### config.mk
export PLATFORM = ihp-sg13g2
export DESIGN_NAME = regfile_arbiter_flat
export DESIGN_NICKNAME = d
export VERILOG_FILES = /design/src/rtl/regfile_pkg.sv /design/src/rtl/regfile_arbiter_if.sv /design/src/rtl/regfile_arbiter_rr_arb2.sv /design/src/rtl/regfile_arbiter.sv /design/src/flat_wrapper.sv
export SDC_FILE = /design/constraint.sdc
export NUM_CORES = 1
export LEC_CHECK = 0
export ABC_AREA = 1
export BUFFER_PORTS_ARGS = -buffer_cell sg13g2_buf_4
export CAP_MARGIN = 20
export CORE_MARGIN = 20
export CORE_UTILIZATION = 25
export DETAILED_ROUTE_END_ITERATION = 8
export GPL_ROUTABILITY_DRIVEN = 0
export RECOVER_POWER = 100
export SLEW_MARGIN = 5
export SYNTH_ARGS = -nofsm -noshare
export SYNTH_HDL_FRONTEND = slang
export SYNTH_SLANG_ARGS = --single-unit
export TNS_END_PERCENT = 1
### constraint.sdc
create_clock -name clk -period 0.9 [get_ports clk]
set_input_delay 0 -clock clk [delete_from_list [all_inputs] [get_ports clk]]
set_output_delay 0 -clock clk [all_outputs]
set_load 0.01 [all_outputs]
### src/rtl/regfile_pkg.sv
// Shared definitions for the register-file arbiter slice: default widths,
// FSM state encoding and requester ids.
package regfile_pkg;

  localparam int DATA_W_DEF = 8;
  localparam int ADDR_W_DEF = 3;

  typedef enum logic [1:0] {
    ST_IDLE   = 2'd0,
    ST_ACCESS = 2'd1,
    ST_DONE   = 2'd2
  } state_e;

  localparam logic REQ_A = 1'b0;
  localparam logic REQ_B = 1'b1;

endpackage

### src/rtl/regfile_arbiter_if.sv
// Requester A/B handshakes plus register-file pins shared by the arbiter.
// slave = arbiter side, master = requesters and register file.
interface regfile_arbiter_if #(
  parameter int DATA_W = regfile_pkg::DATA_W_DEF,
  parameter int ADDR_W = regfile_pkg::ADDR_W_DEF
);

  logic              a_req;
  logic              a_we;
  logic [ADDR_W-1:0] a_addr;
  logic [DATA_W-1:0] a_wdata;
  logic              a_gnt;
  logic              a_done;
  logic [DATA_W-1:0] a_rdata;

  logic              b_req;
  logic              b_we;
  logic [ADDR_W-1:0] b_addr;
  logic [DATA_W-1:0] b_wdata;
  logic              b_gnt;
  logic              b_done;
  logic [DATA_W-1:0] b_rdata;

  logic [ADDR_W-1:0] rf_addr1;
  logic [ADDR_W-1:0] rf_addr2;
  logic [ADDR_W-1:0] rf_addrw;
  logic              rf_write;
  logic [DATA_W-1:0] rf_data_in;
  logic [DATA_W-1:0] rf_out1;

  modport slave (
    input  a_req, a_we, a_addr, a_wdata,
    input  b_req, b_we, b_addr, b_wdata,
    input  rf_out1,
    output a_gnt, a_done, a_rdata,
    output b_gnt, b_done, b_rdata,
    output rf_addr1, rf_addr2, rf_addrw, rf_write, rf_data_in
  );

  modport master (
    output a_req, a_we, a_addr, a_wdata,
    output b_req, b_we, b_addr, b_wdata,
    output rf_out1,
    input  a_gnt, a_done, a_rdata,
    input  b_gnt, b_done, b_rdata,
    input  rf_addr1, rf_addr2, rf_addrw, rf_write, rf_data_in
  );

endinterface

### src/rtl/regfile_arbiter_rr_arb2.sv
// Combinational two-way round-robin pick; the caller owns last_grant.
module rr_arb2
  import regfile_pkg::*;
(
  input  logic [1:0] req,
  input  logic       last,
  output logic       sel
);

  always_comb begin
    sel = REQ_A;
    if (&req) begin
      sel = ~last;
    end else if (req[1]) begin
      sel = REQ_B;
    end
  end

endmodule

### src/rtl/regfile_arbiter.sv
// Round-robin sequencer sharing one register-file access slot between A and B.
// Optional: define REGFILE_ARB_R0_PROTECT_EN to suppress writes to register 0.
module regfile_arbiter
  import regfile_pkg::*;
#(
  parameter int DATA_W = DATA_W_DEF,
  parameter int ADDR_W = ADDR_W_DEF
) (
  input  logic             clk,
  input  logic             rst_n,
  regfile_arbiter_if.slave bus
);

  state_e            state_q, state_d;
  logic              last_q, last_d;
  logic              owner_q, owner_d;
  logic              rd_q, rd_d;
  logic              a_gnt_q, a_gnt_d;
  logic              b_gnt_q, b_gnt_d;
  logic              a_done_q, a_done_d;
  logic              b_done_q, b_done_d;
  logic [DATA_W-1:0] a_rdata_q, a_rdata_d;
  logic [DATA_W-1:0] b_rdata_q, b_rdata_d;
  logic [ADDR_W-1:0] rf_addr_q, rf_addr_d;
  logic              rf_write_q, rf_write_d;
  logic [DATA_W-1:0] rf_data_q, rf_data_d;

  logic              sel;
  logic              win_we;
  logic [ADDR_W-1:0] win_addr;
  logic [DATA_W-1:0] win_wdata;
  logic              r0_block;

  rr_arb2 u_rr_arb2 (
    .req  ({bus.b_req, bus.a_req}),
    .last (last_q),
    .sel  (sel)
  );

  always_comb begin
    win_we    = bus.a_we;
    win_addr  = bus.a_addr;
    win_wdata = bus.a_wdata;
    if (sel == REQ_B) begin
      win_we    = bus.b_we;
      win_addr  = bus.b_addr;
      win_wdata = bus.b_wdata;
    end
  end

`ifdef REGFILE_ARB_R0_PROTECT_EN
  assign r0_block = (win_addr == '0);
`else
  assign r0_block = 1'b0;
`endif

  // The latched address and write data live directly in the rf_* output
  // registers, so only the owner and the read/write flag are held separately.
  always_comb begin
    state_d    = state_q;
    last_d     = last_q;
    owner_d    = owner_q;
    rd_d       = rd_q;
    a_gnt_d    = 1'b0;
    b_gnt_d    = 1'b0;
    a_done_d   = 1'b0;
    b_done_d   = 1'b0;
    a_rdata_d  = a_rdata_q;
    b_rdata_d  = b_rdata_q;
    rf_addr_d  = '0;
    rf_write_d = 1'b0;
    rf_data_d  = '0;
    case (state_q)
      ST_IDLE: begin
        if (bus.a_req || bus.b_req) begin
          state_d    = ST_ACCESS;
          owner_d    = sel;
          last_d     = sel;
          rd_d       = !win_we;
          a_gnt_d    = (sel == REQ_A);
          b_gnt_d    = (sel == REQ_B);
          rf_addr_d  = win_addr;
          rf_write_d = win_we && !r0_block;
          rf_data_d  = win_we ? win_wdata : '0;
        end
      end
      ST_ACCESS: begin
        state_d  = ST_DONE;
        a_done_d = (owner_q == REQ_A);
        b_done_d = (owner_q == REQ_B);
        if (rd_q && owner_q == REQ_A) a_rdata_d = bus.rf_out1;
        if (rd_q && owner_q == REQ_B) b_rdata_d = bus.rf_out1;
      end
      ST_DONE: state_d = ST_IDLE;
      default: state_d = ST_IDLE;
    endcase
  end

  always_ff @(posedge clk or negedge rst_n) begin
    if (!rst_n) begin
      state_q    <= ST_IDLE;
      last_q     <= REQ_B;
      owner_q    <= REQ_A;
      rd_q       <= 1'b0;
      a_gnt_q    <= 1'b0;
      b_gnt_q    <= 1'b0;
      a_done_q   <= 1'b0;
      b_done_q   <= 1'b0;
      a_rdata_q  <= '0;
      b_rdata_q  <= '0;
      rf_addr_q  <= '0;
      rf_write_q <= 1'b0;
      rf_data_q  <= '0;
    end else begin
      state_q    <= state_d;
      last_q     <= last_d;
      owner_q    <= owner_d;
      rd_q       <= rd_d;
      a_gnt_q    <= a_gnt_d;
      b_gnt_q    <= b_gnt_d;
      a_done_q   <= a_done_d;
      b_done_q   <= b_done_d;
      a_rdata_q  <= a_rdata_d;
      b_rdata_q  <= b_rdata_d;
      rf_addr_q  <= rf_addr_d;
      rf_write_q <= rf_write_d;
      rf_data_q  <= rf_data_d;
    end
  end

  assign bus.a_gnt      = a_gnt_q;
  assign bus.b_gnt      = b_gnt_q;
  assign bus.a_done     = a_done_q;
  assign bus.b_done     = b_done_q;
  assign bus.a_rdata    = a_rdata_q;
  assign bus.b_rdata    = b_rdata_q;
  assign bus.rf_addr1   = rf_addr_q;
  assign bus.rf_addr2   = rf_addr_q;
  assign bus.rf_addrw   = rf_addr_q;
  assign bus.rf_write   = rf_write_q;
  assign bus.rf_data_in = rf_data_q;

endmodule
### src/flat_wrapper.sv
// flat-port wrapper written by rule: the top's interface ports become plain ports
module regfile_arbiter_flat import regfile_pkg::*;
#(
  parameter int DATA_W = DATA_W_DEF,
  parameter int ADDR_W = ADDR_W_DEF
)
  (clk, rst_n, bus_a_req, bus_a_we, bus_a_addr, bus_a_wdata, bus_b_req, bus_b_we, bus_b_addr, bus_b_wdata, bus_rf_out1, bus_a_gnt, bus_a_done, bus_a_rdata, bus_b_gnt, bus_b_done, bus_b_rdata, bus_rf_addr1, bus_rf_addr2, bus_rf_addrw, bus_rf_write, bus_rf_data_in);
  regfile_arbiter_if #(.DATA_W(DATA_W), .ADDR_W(ADDR_W)) bus_i ();
  input  logic clk;
  input  logic rst_n;
  input wire logic [$bits(bus_i.a_req)-1:0] bus_a_req;
  input wire logic [$bits(bus_i.a_we)-1:0] bus_a_we;
  input wire logic [$bits(bus_i.a_addr)-1:0] bus_a_addr;
  input wire logic [$bits(bus_i.a_wdata)-1:0] bus_a_wdata;
  input wire logic [$bits(bus_i.b_req)-1:0] bus_b_req;
  input wire logic [$bits(bus_i.b_we)-1:0] bus_b_we;
  input wire logic [$bits(bus_i.b_addr)-1:0] bus_b_addr;
  input wire logic [$bits(bus_i.b_wdata)-1:0] bus_b_wdata;
  input wire logic [$bits(bus_i.rf_out1)-1:0] bus_rf_out1;
  output wire logic [$bits(bus_i.a_gnt)-1:0] bus_a_gnt;
  output wire logic [$bits(bus_i.a_done)-1:0] bus_a_done;
  output wire logic [$bits(bus_i.a_rdata)-1:0] bus_a_rdata;
  output wire logic [$bits(bus_i.b_gnt)-1:0] bus_b_gnt;
  output wire logic [$bits(bus_i.b_done)-1:0] bus_b_done;
  output wire logic [$bits(bus_i.b_rdata)-1:0] bus_b_rdata;
  output wire logic [$bits(bus_i.rf_addr1)-1:0] bus_rf_addr1;
  output wire logic [$bits(bus_i.rf_addr2)-1:0] bus_rf_addr2;
  output wire logic [$bits(bus_i.rf_addrw)-1:0] bus_rf_addrw;
  output wire logic [$bits(bus_i.rf_write)-1:0] bus_rf_write;
  output wire logic [$bits(bus_i.rf_data_in)-1:0] bus_rf_data_in;
  assign bus_i.a_req = bus_a_req;
  assign bus_i.a_we = bus_a_we;
  assign bus_i.a_addr = bus_a_addr;
  assign bus_i.a_wdata = bus_a_wdata;
  assign bus_i.b_req = bus_b_req;
  assign bus_i.b_we = bus_b_we;
  assign bus_i.b_addr = bus_b_addr;
  assign bus_i.b_wdata = bus_b_wdata;
  assign bus_i.rf_out1 = bus_rf_out1;
  assign bus_a_gnt = bus_i.a_gnt;
  assign bus_a_done = bus_i.a_done;
  assign bus_a_rdata = bus_i.a_rdata;
  assign bus_b_gnt = bus_i.b_gnt;
  assign bus_b_done = bus_i.b_done;
  assign bus_b_rdata = bus_i.b_rdata;
  assign bus_rf_addr1 = bus_i.rf_addr1;
  assign bus_rf_addr2 = bus_i.rf_addr2;
  assign bus_rf_addrw = bus_i.rf_addrw;
  assign bus_rf_write = bus_i.rf_write;
  assign bus_rf_data_in = bus_i.rf_data_in;
  regfile_arbiter #(.DATA_W(DATA_W), .ADDR_W(ADDR_W)) u_core (.clk(clk), .rst_n(rst_n), .bus(bus_i));
endmodule
==> out/metrics.csv, run 1 <==
metric,value,unit
via/cell ratio,5.15,
H-tree depth,3,
min Tclk post-route,0.829,ns
Die Wd,147,um
DR WL/cell,25.1,um
Hold Crit Class,in -> reg,
"buffers from clock root to sink, at most",2,
DRT Metal2 WL,3.53,mm
number of max-cap violations,0,
clock-pin slew on the worst setup and hold paths,0.04,ns
total negative slack,0,ns
Initial Util,26.3,%
Slew @ Worst Pin,0.264,ns
"Seq/Total Area, Yosys",63.4,%
power per cell area,1320,nW/um2
initial antenna violation count,0,
routed vias,1380,
TritonCTS clock tree,built,
DP Cell Count,239,
cells after synthesis,162,
"most common cell after layout, fill and taps aside",nand2_1,
Total GRT Usage,4.44,%
"Req. time, crit path",0.99,ns
residual DRC count,0,
R2R depth,5,
wire length on Metal4,61,um
critical setup path kind,reg -> reg,
Final Hold Vio Count,0,
# clock sinks,37,
first-pass GRT wire length,10.2,mm
Critical Path AT,0.92,ns
count of final setup violators,0,
drt total wl,6.72,mm
Hold Path Cell Cnt,4,
"Power, Total",5500,uW
Metal4 GRT Util,0,%
FP Rows,27,
total grt overflow,0,
Max Fclk,1.21,GHz
Final nets,303,
element type at the critical path end,flip-flop,
Fillers,711,
Post-Syn Area per Cell,17.6,um2
area growth from synthesis to layout,46.0,%
Post-DRT Antenna Nets,0,
crit path launch type,flip-flop,
Max transition margin,89.5,%
WL Metal3,3.13,mm
Top-Level Pins,74,
Metal3 GRT Util,7.21,%
most frequent cells in the layout,"nand2_1 (45), buf_4 (43), dfrbpq_1 (36)",
hold_sp,bus_a_wdata[7],
vias in the first global route,1501,
DR pass1 iterations,4,
Tap Cells,0,
IO Port Bufs,73,
largest net degree at the start of global routing,9,
Top Usage Layer GRT,Metal2,
"FF+latch count, synth",37,
Leakage,0.442,uW
core area,10900,um2
Hold Path End,u_core.bus.rf_data_in[7],
Worst-Skew Late Latency,0.22,ns
R2R Setup Slk,0.07,ns
Max rail drop VDD,27.1,mV
Slew Limit Fails,0,
Starting DRT DRC Count,33,
Final Cycle Share,92.1,%
# diodes,0,
CP max FO,8,
reg-to-reg startpoint,u_core.state_q[0],
Synth warnings,1,
Die Y,147,um
cell area after synthesis,2860,um2
Reg2Reg Capture Point,u_core.bus.a_rdata[7],
max-fanout violation count,0,
die area,21600,um2
run status,completed,
Final HPWL DP,5.36,mm
root buf cell,buf_4,
global routing usage on Metal2,11.0,%
"non-filler cells, final",268,
post-synthesis cell type count,17,
Clock Skews,0.00454,ns
fraction of layout cells with a size suffix above 1,23.5,%
Num CTS Buffers,9,
Mapped Nets,198,
-- cells by family after synthesis --
family | after synthesis | share of synthesized area, %
AND/OR/NAND/NOR | 78 | 22.7
AO/OA/AOI/OAI | 19 | 6.03
flip-flops | 37 | 63.4
buffers and inverters | 28 | 7.87
-- stage by stage --
stage | worst slack (ns) | util [%] | hold slack, ns | cell area [um2]
floorplan | 0.162 | - | 0.0970 | 2860
global placement | 0.0472 | 35.9 | 0.172 | 3910
detailed placement | 0.0324 | 35.9 | 0.173 | 3910
CTS | 0.0118 | 39.8 | 0.000609 | 4330
global route | -0.00253 | 38.4 | 0.00824 | 4170
finish | 0.0707 | 38.4 | 0.0131 | 4170
-- worst max-delay path, stage by stage, from the launching register on --
cell and delay (ns):
dfrbpq_1 0.22, inv_4 0.04, nor3_2 0.09, nand2_2 0.12, buf_2 0.14, o21ai_1 0.09
-- cells in the mapped netlist --
cell type / number / area, um2
nor2b_2: 1 / 12.7
nor2_2: 3 / 32.7
buf_8: 1 / 23.6
dfrbpq_1: 37 / 1810
nor3_2: 2 / 32.7
buf_4: 3 / 43.5
inv_1: 13 / 70.8
buf_1: 6 / 43.5
inv_2: 2 / 14.5
nand2_1: 47 / 341
buf_2: 2 / 18.1
o21ai_1: 19 / 172
nor2b_1: 8 / 72.6
inv_4: 1 / 10.9
nor2_1: 2 / 14.5
nand3_1: 12 / 109
nand2_2: 3 / 32.7
-- per-layer routing --
layer	share of wire, %	vias to the layer above
Metal5	0	-
Metal3	47	13
Metal2	52	624
Metal1	-	743
Metal4	0.91	0
-- registers in the layout, indices dropped and copies added, names as in the netlist --
name and cells:
u_core.bus.rf_data_in 8, u_core.state_q 2, u_core.owner_q 1, u_core.bus.a_gnt 1
u_core.bus.b_done 1, u_core.bus.rf_write 1, u_core.bus.a_rdata 8, u_core.bus.b_gnt 1
u_core.bus.a_done 1, u_core.bus.rf_addr1 3, u_core.bus.b_rdata 8, u_core.last_q 1
u_core.rd_q 1
-- worst max-delay path by stage --
stage                            from                  endpoint  slack [ns]
detailed placement      u_core.last_q  u_core.bus.rf_data_in[6]        0.03
global placement    u_core.state_q[1]  u_core.bus.rf_data_in[1]        0.05
global route            u_core.last_q    u_core.bus.rf_addr1[0]      -0.003
floorplan           u_core.state_q[0]     u_core.bus.b_rdata[0]        0.16
CTS                 u_core.state_q[1]  u_core.bus.rf_data_in[6]        0.01
finish              u_core.state_q[0]     u_core.bus.a_rdata[7]        0.07
-- power by group --
group          switching (uW)  internal (uW)
Sequential                192           3100
Combinational             756            698
Clock                     378            376
-- final cells by class --
| cell class | instances | area, um2 | share of cell area [%] |
|---|---|---|---|
| Sequential cell | 37 | 1810 | 43.5 |
| Inverter | 16 | 96.2 | 2.30 |
| Multi-Input combinational cell | 97 | 827 | 19.8 |
| Clock buffer | 9 | 131 | 3.13 |
| Timing Repair Buffer | 106 | 1290 | 30.9 |
| Clock inverter | 3 | 16.3 | 0.391 |
-- repair_timing --
action | in CTS | in global routing
hold buffers | 17 | 0
gates resized for setup | 0 | 7
endpoints found under the setup margin | 0 | 16
setup buffers | 0 | 0
endpoints found under the hold margin | 23 | 0
No activity file was read; power rests on OpenSTA's default activity.
==> run 2: changes to the inputs <==
--- a/config.mk
+++ b/config.mk
@@ -9,9 +9,10 @@
 export BUFFER_PORTS_ARGS = -buffer_cell sg13g2_buf_4
 export CAP_MARGIN = 20
 export CORE_MARGIN = 20
-export CORE_UTILIZATION = 25
+export CORE_UTILIZATION = 48
 export DETAILED_ROUTE_END_ITERATION = 8
 export GPL_ROUTABILITY_DRIVEN = 0
+export PLACE_DENSITY = 0.81
 export RECOVER_POWER = 100
 export SLEW_MARGIN = 5
 export SYNTH_ARGS = -nofsm -noshare
==> run 2 against run 1 <==
Utilization increased by 40 points. Wire length increased by 3.4%. Worst setup slack got worse by 0.0093 ns. Via count increased by 4.0%. Die area decreased by 36%. Clock power decreased by 2%. Worst hold slack about the same. Sequential power increased by 2%. Combinational power increased by 22%. Total power increased by 6.6%.
==> out/metrics.csv, run 2 (same netlist as run 1, synthesis figures left out) <==
metric,value,unit
Critical Path AT,0.93,ns
Starting DRT DRC Count,112,
worst setup path endpoint,u_core.bus.rf_addr1[2],
Worst-Skew Late Latency,0.22,ns
R2R depth,8,
min Tclk post-route,0.839,ns
Reg2Reg Capture Point,u_core.bus.rf_addr1[2],
Leakage,0.117,uW
Slew @ Worst Pin,0.247,ns
reg-to-reg startpoint,u_core.last_q,
register area,1820,um2
"most common cell after layout, fill and taps aside",buf_4,
drt total wl,6.95,mm
TritonCTS clock tree,built,
residual DRC count,0,
run status,completed,
Setup crit start,u_core.last_q,
clock-pin slew on the worst setup and hold paths,0.04,ns
Total GRT Usage,7.14,%
FP Rows,19,
Num CTS Buffers,9,
first-pass GRT wire length,10.3,mm
via/cell ratio,5.35,
largest net degree at the start of global routing,9,
Hold Crit Class,in -> reg,
R2R Setup Slk,0.06,ns
Tap Cells,0,
wire length on Metal4,674,um
Max Fclk,1.19,GHz
power per cell area,1360,nW/um2
DR WL/cell,25.9,um
# diodes,0,
critical setup path kind,reg -> reg,
initial antenna violation count,0,
most frequent cells in the layout,"buf_4 (82), nand2_1 (46), dfrbpq_1 (35)",
Max transition margin,90.1,%
Slew Limit Fails,0,
die area,13700,um2
Final Cycle Share,93.2,%
WL Metal3,2.74,mm
total grt overflow,0,
count of final setup violators,0,
"non-filler cells, final",268,
Post-DRT Antenna Nets,0,
Fillers,217,
core area,5520,um2
Final HPWL DP,5.20,mm
Die Y,117,um
fraction of layout cells with a size suffix above 1,37.7,%
Clock Skews,0.00544,ns
DP Cell Count,239,
Max rail drop VDD,7.67,mV
CP max FO,4,
element type at the critical path end,flip-flop,
"buffers from clock root to sink, at most",2,
"Req. time, crit path",0.99,ns
Final nets,303,
crit path launch type,flip-flop,
vias in the first global route,1403,
routed vias,1435,
Die Wd,117,um
IO Port Bufs,73,
DR pass1 iterations,4,
Final Hold Vio Count,0,
max-fanout violation count,0,
# clock sinks,37,
area of the multi-input gates,824,um2
H-tree depth,3,
Initial Util,51.8,%
RSZ-0062 raised after global routing,yes,
DRT Metal2 WL,3.54,mm
root buf cell,buf_4,
Top-Level Pins,74,
number of max-cap violations,0,
Hold WS,0.0134,ns
area growth from synthesis to layout,51.4,%
==> run 2: cell count changes in the layout (fill, tap and decap cells not counted), sizes merged <==
| cell | delta |
|---|---|
| buf | +17 |
| dlygate4sd3 | -2 |
| dlygate4sd2 | -15 |
==> run 2: where the power goes <==
group / internal, uW / switching, uW
logic: 956 / 813
clock network: 376 / 366
registers: 3110 / 245
==> run 2: final cells by class <==
type	count	share of cell area [%]
multi-input combinational	97	19.0
timing repair buffer	106	33.3
clock inverter	3	0.378
inverter	16	2.22
clock buffer	9	3.02
sequential	37	42.0
==> run 2: how the worst min path moves through the flow <==
stage	from	endpoint	slack, ns	cells after the start
floorplan	rst_n	u_core.bus.a_done	0.1	0
global placement	bus_a_addr[2]	u_core.bus.rf_addr1[2]	0.17	3
detailed placement	bus_a_addr[0]	u_core.bus.rf_addr1[0]	0.17	3
CTS	bus_a_wdata[2]	u_core.bus.rf_data_in[2]	0.009	4
global route	bus_a_wdata[1]	u_core.bus.rf_data_in[1]	0.006	4
finish	bus_a_wdata[6]	u_core.bus.rf_data_in[6]	0.01	4
==> run 2: worst max-delay path: stages (launching register included) <==
cell,delay [ns]
dfrbpq_1,0.19
inv_2,0.03
nand2_2,0.07
nand2_2,0.05
buf_2,0.09
inv_1,0.06
nor2_2,0.10
nand2_1,0.07
nand2_1,0.05
==> run 2: routing by layer <==
layer | up-vias | GRT usage [%] | share of wire [%]
Metal5 | - | 0 | 0
Metal4 | 0 | 0.448 | 9.7
Metal3 | 64 | 10.2 | 39
Metal2 | 630 | 19.1 | 51
Metal1 | 741 | - | -
==> run 2: stage by stage <==
| stage | TNS, ns | setup WS, ns | utilization (%) | cell area [um2] | total power (uW) |
|---|---|---|---|---|---|
| final | 0 | 0.0614 | 78.4 | 4330 | 5870 |
| after CTS | 0 | 0.0120 | 78.0 | 4300 | 5840 |
| after global placement | 0 | 0.0624 | 70.8 | 3910 | 4960 |
| after detailed placement | 0 | 0.00324 | 70.8 | 3910 | 5040 |
| after floorplan | 0 | 0.162 | - | 2860 | 4050 |
| after global routing | -0.0366 | -0.0114 | 78.4 | 4330 | 6130 |
==> run 2: what timing repair did <==
item	CTS	global route
gates resized for setup	1	7
setup endpoints to repair	7	17
hold endpoints to repair	18	0
pin swaps	0	1
hold buffers	15	0
setup buffers	0	2
==> run 3: changes to the inputs <==
--- a/config.mk
+++ b/config.mk
@@ -9,10 +9,11 @@
 export BUFFER_PORTS_ARGS = -buffer_cell sg13g2_buf_4
 export CAP_MARGIN = 20
 export CORE_MARGIN = 20
-export CORE_UTILIZATION = 48
+export CORE_UTILIZATION = 49
+export CTS_BUF_LIST = sg13g2_buf_4
 export DETAILED_ROUTE_END_ITERATION = 8
 export GPL_ROUTABILITY_DRIVEN = 0
-export PLACE_DENSITY = 0.81
+export PLACE_DENSITY = 0.82
 export RECOVER_POWER = 100
 export SLEW_MARGIN = 5
 export SYNTH_ARGS = -nofsm -noshare
==> run 3 against run 2 <==
Sequential cell count unchanged. First-iteration DRC count fell by 23%. Clock power shrank 2%. Worst setup slack lost 0.0039 ns. Critical path depth unchanged. Non-clock buffer count is 3 lower. Combinational power down 2%. Sequential share of layout area is 0.16 points higher. Wire length decreased by 3.6%. Global-route usage shrank 0.13 points. Register-to-register slack barely moved. Sequential power hardly changed.
==> out/metrics.csv, run 3 (same netlist as run 1, synthesis figures left out) <==
metric,value,unit
run status,completed,
crit path buf inv count,3,
Critical Path AT,0.94,ns
root buf cell,buf_4,
most frequent cells in the layout,"buf_4 (83), nand2_1 (47), dfrbpq_1 (35)",
TritonCTS clock tree,built,
Die Wd,116,um
area of the multi-input gates,820,um2
DP Worst Slack,0.0129,ns
Max Fclk,1.19,GHz
largest net degree at the start of global routing,9,
RSZ-0062 raised after global routing,yes,
Clock Skews,0.00425,ns
critical setup path kind,reg -> reg,
Slew Limit Fails,0,
Top-Level Pins,74,
Final nets,300,
residual DRC count,0,
Num CTS Buffers,9,
Starting DRT DRC Count,86,
# clock sinks,37,
area growth from synthesis to layout,50.8,%
max-fanout violation count,0,
Max transition margin,90.6,%
post-CTS setup buffer count,0,
crit path launch type,flip-flop,
Fillers,196,
min Tclk post-route,0.842,ns
routed vias,1371,
FP Rows,19,
setup ws final,0.0576,ns
Slew @ Worst Pin,0.237,ns
Tap Cells,0,
register area,1820,um2
Final Hold Vio Count,0,
first-pass GRT wire length,10.2,mm
fraction of layout cells with a size suffix above 1,38.5,%
critical path's most frequent cell,nand2_1,
cell family with most CP delay,simple AND/OR/NAND/NOR gates,
DR WL/cell,25.3,um
CP max FO,4,
Final HPWL DP,5.30,mm
clock-pin slew on the worst setup and hold paths,0.04,ns
power per cell area,1350,nW/um2
total grt overflow,0,
initial antenna violation count,0,
vias in the first global route,1458,
"most common cell after layout, fill and taps aside",buf_4,
Crit-path slowest cell,dfrbpq_1,
IO Port Bufs,73,
"buffers from clock root to sink, at most",2,
DR pass1 iterations,4,
H-tree depth,3,
Final Cycle Share,93.6,%
Max rail drop VDD,6.89,mV
via/cell ratio,5.17,
element type at the critical path end,flip-flop,
Hold Crit Class,in -> reg,
number of max-cap violations,0,
Post-DRT Antenna Nets,0,
"Req. time, crit path",1.00,ns
count of final setup violators,0,
worst path cell trace,inv_2 > nand2_2 > nand2_1 > buf_2 > inv_1 > nor2_2 > nand2_1 > nand2_1,
Initial Util,52.5,%
drt total wl,6.70,mm
crit-path max cell delay,0.19,ns
# diodes,0,
Layout Utilization,79.1,%
Die Y,116,um
Leakage,0.118,uW
core area,5450,um2
Total GRT Usage,7.01,%
Worst-Skew Late Latency,0.22,ns
die area,13500,um2
==> run 3: changes by cell type in the layout (fill, tap and decap cells not counted) <==
cell / previous run / this run
buf_1: 14 / 9
buf_4: 82 / 83
nand2_1: 46 / 47
buf_2: 4 / 5
nand2_2: 4 / 3
==> run 3: stage by stage <==
step / hold WS, ns / total power, uW / setup TNS [ns] / cells / area [um2]
floorplan: 0.0970 / 4050 / 0 / 162 / 2860
global placement: 0.171 / 4970 / 0 / 238 / 3910
detailed placement: 0.178 / 5050 / 0 / 238 / 3910
CTS: 0.0100 / 5820 / 0 / 265 / 4300
global route: 0.00314 / 6100 / -0.00215 / 265 / 4310
finish: 0.0170 / 5820 / 0 / 265 / 4310
==> run 3: repair_timing <==
item | in CTS | in global routing
endpoints found under the setup margin | 4 | 17
pin swaps | 0 | 1
hold buffers | 15 | 0
hold endpoints to repair | 21 | 0
resized for setup | 1 | 6
cloned | 0 | 0
==> run 3: path summary, 6_finish.rpt <==
kind | from | to | cells after the start | slack, ns
max | u_core.last_q | u_core.bus.rf_addr1[2] | 8 | 0.06
min | bus_a_wdata[3] | u_core.bus.rf_data_in[3] | 4 | 0.02
max reg2reg | u_core.last_q | u_core.bus.rf_addr1[2] | 8 | 0.06
min reg2reg | u_core.bus.b_rdata[6] | u_core.bus.b_rdata[6] | 2 | 0.29
max in group asynchronous | rst_n | u_core.bus.b_rdata[6] | 4 | 0.07
min in group asynchronous | rst_n | u_core.state_q[1] | 2 | 0.48
==> run 3: area by class of cell <==
cell class | instances | share of cell area, %
flip-flops and latches | 37 | 42.1
clock buffers | 9 | 3.03
repair buffers | 103 | 33.2
multi-input cells | 97 | 19.0
inverters | 16 | 2.23
clock inverters | 3 | 0.379
==> run 3: worst register-to-register path, delay by kind of cell (launching register included) <==
kind / cells / stage delay (ns)
flops: 1 / 0.19
buf+inv: 3 / 0.18
simple gates: 5 / 0.35
==> run 3: layer usage <==
metal   up-vias  wire, um  global-route usage [%]
Metal1      736         -                       -
Metal2      615      3930                    19.1
Metal3       20      2690                    10.1
Metal4        0        81                       0
Metal5        -         0                       0
==> run 3: power by group <==
part | internal (uW) | total, uW | switching (uW)
registers | 3110 | 3360 | 247
clock network | 376 | 729 | 353
logic | 942 | 1730 | 791
total | 4430 | 5820 | 1390
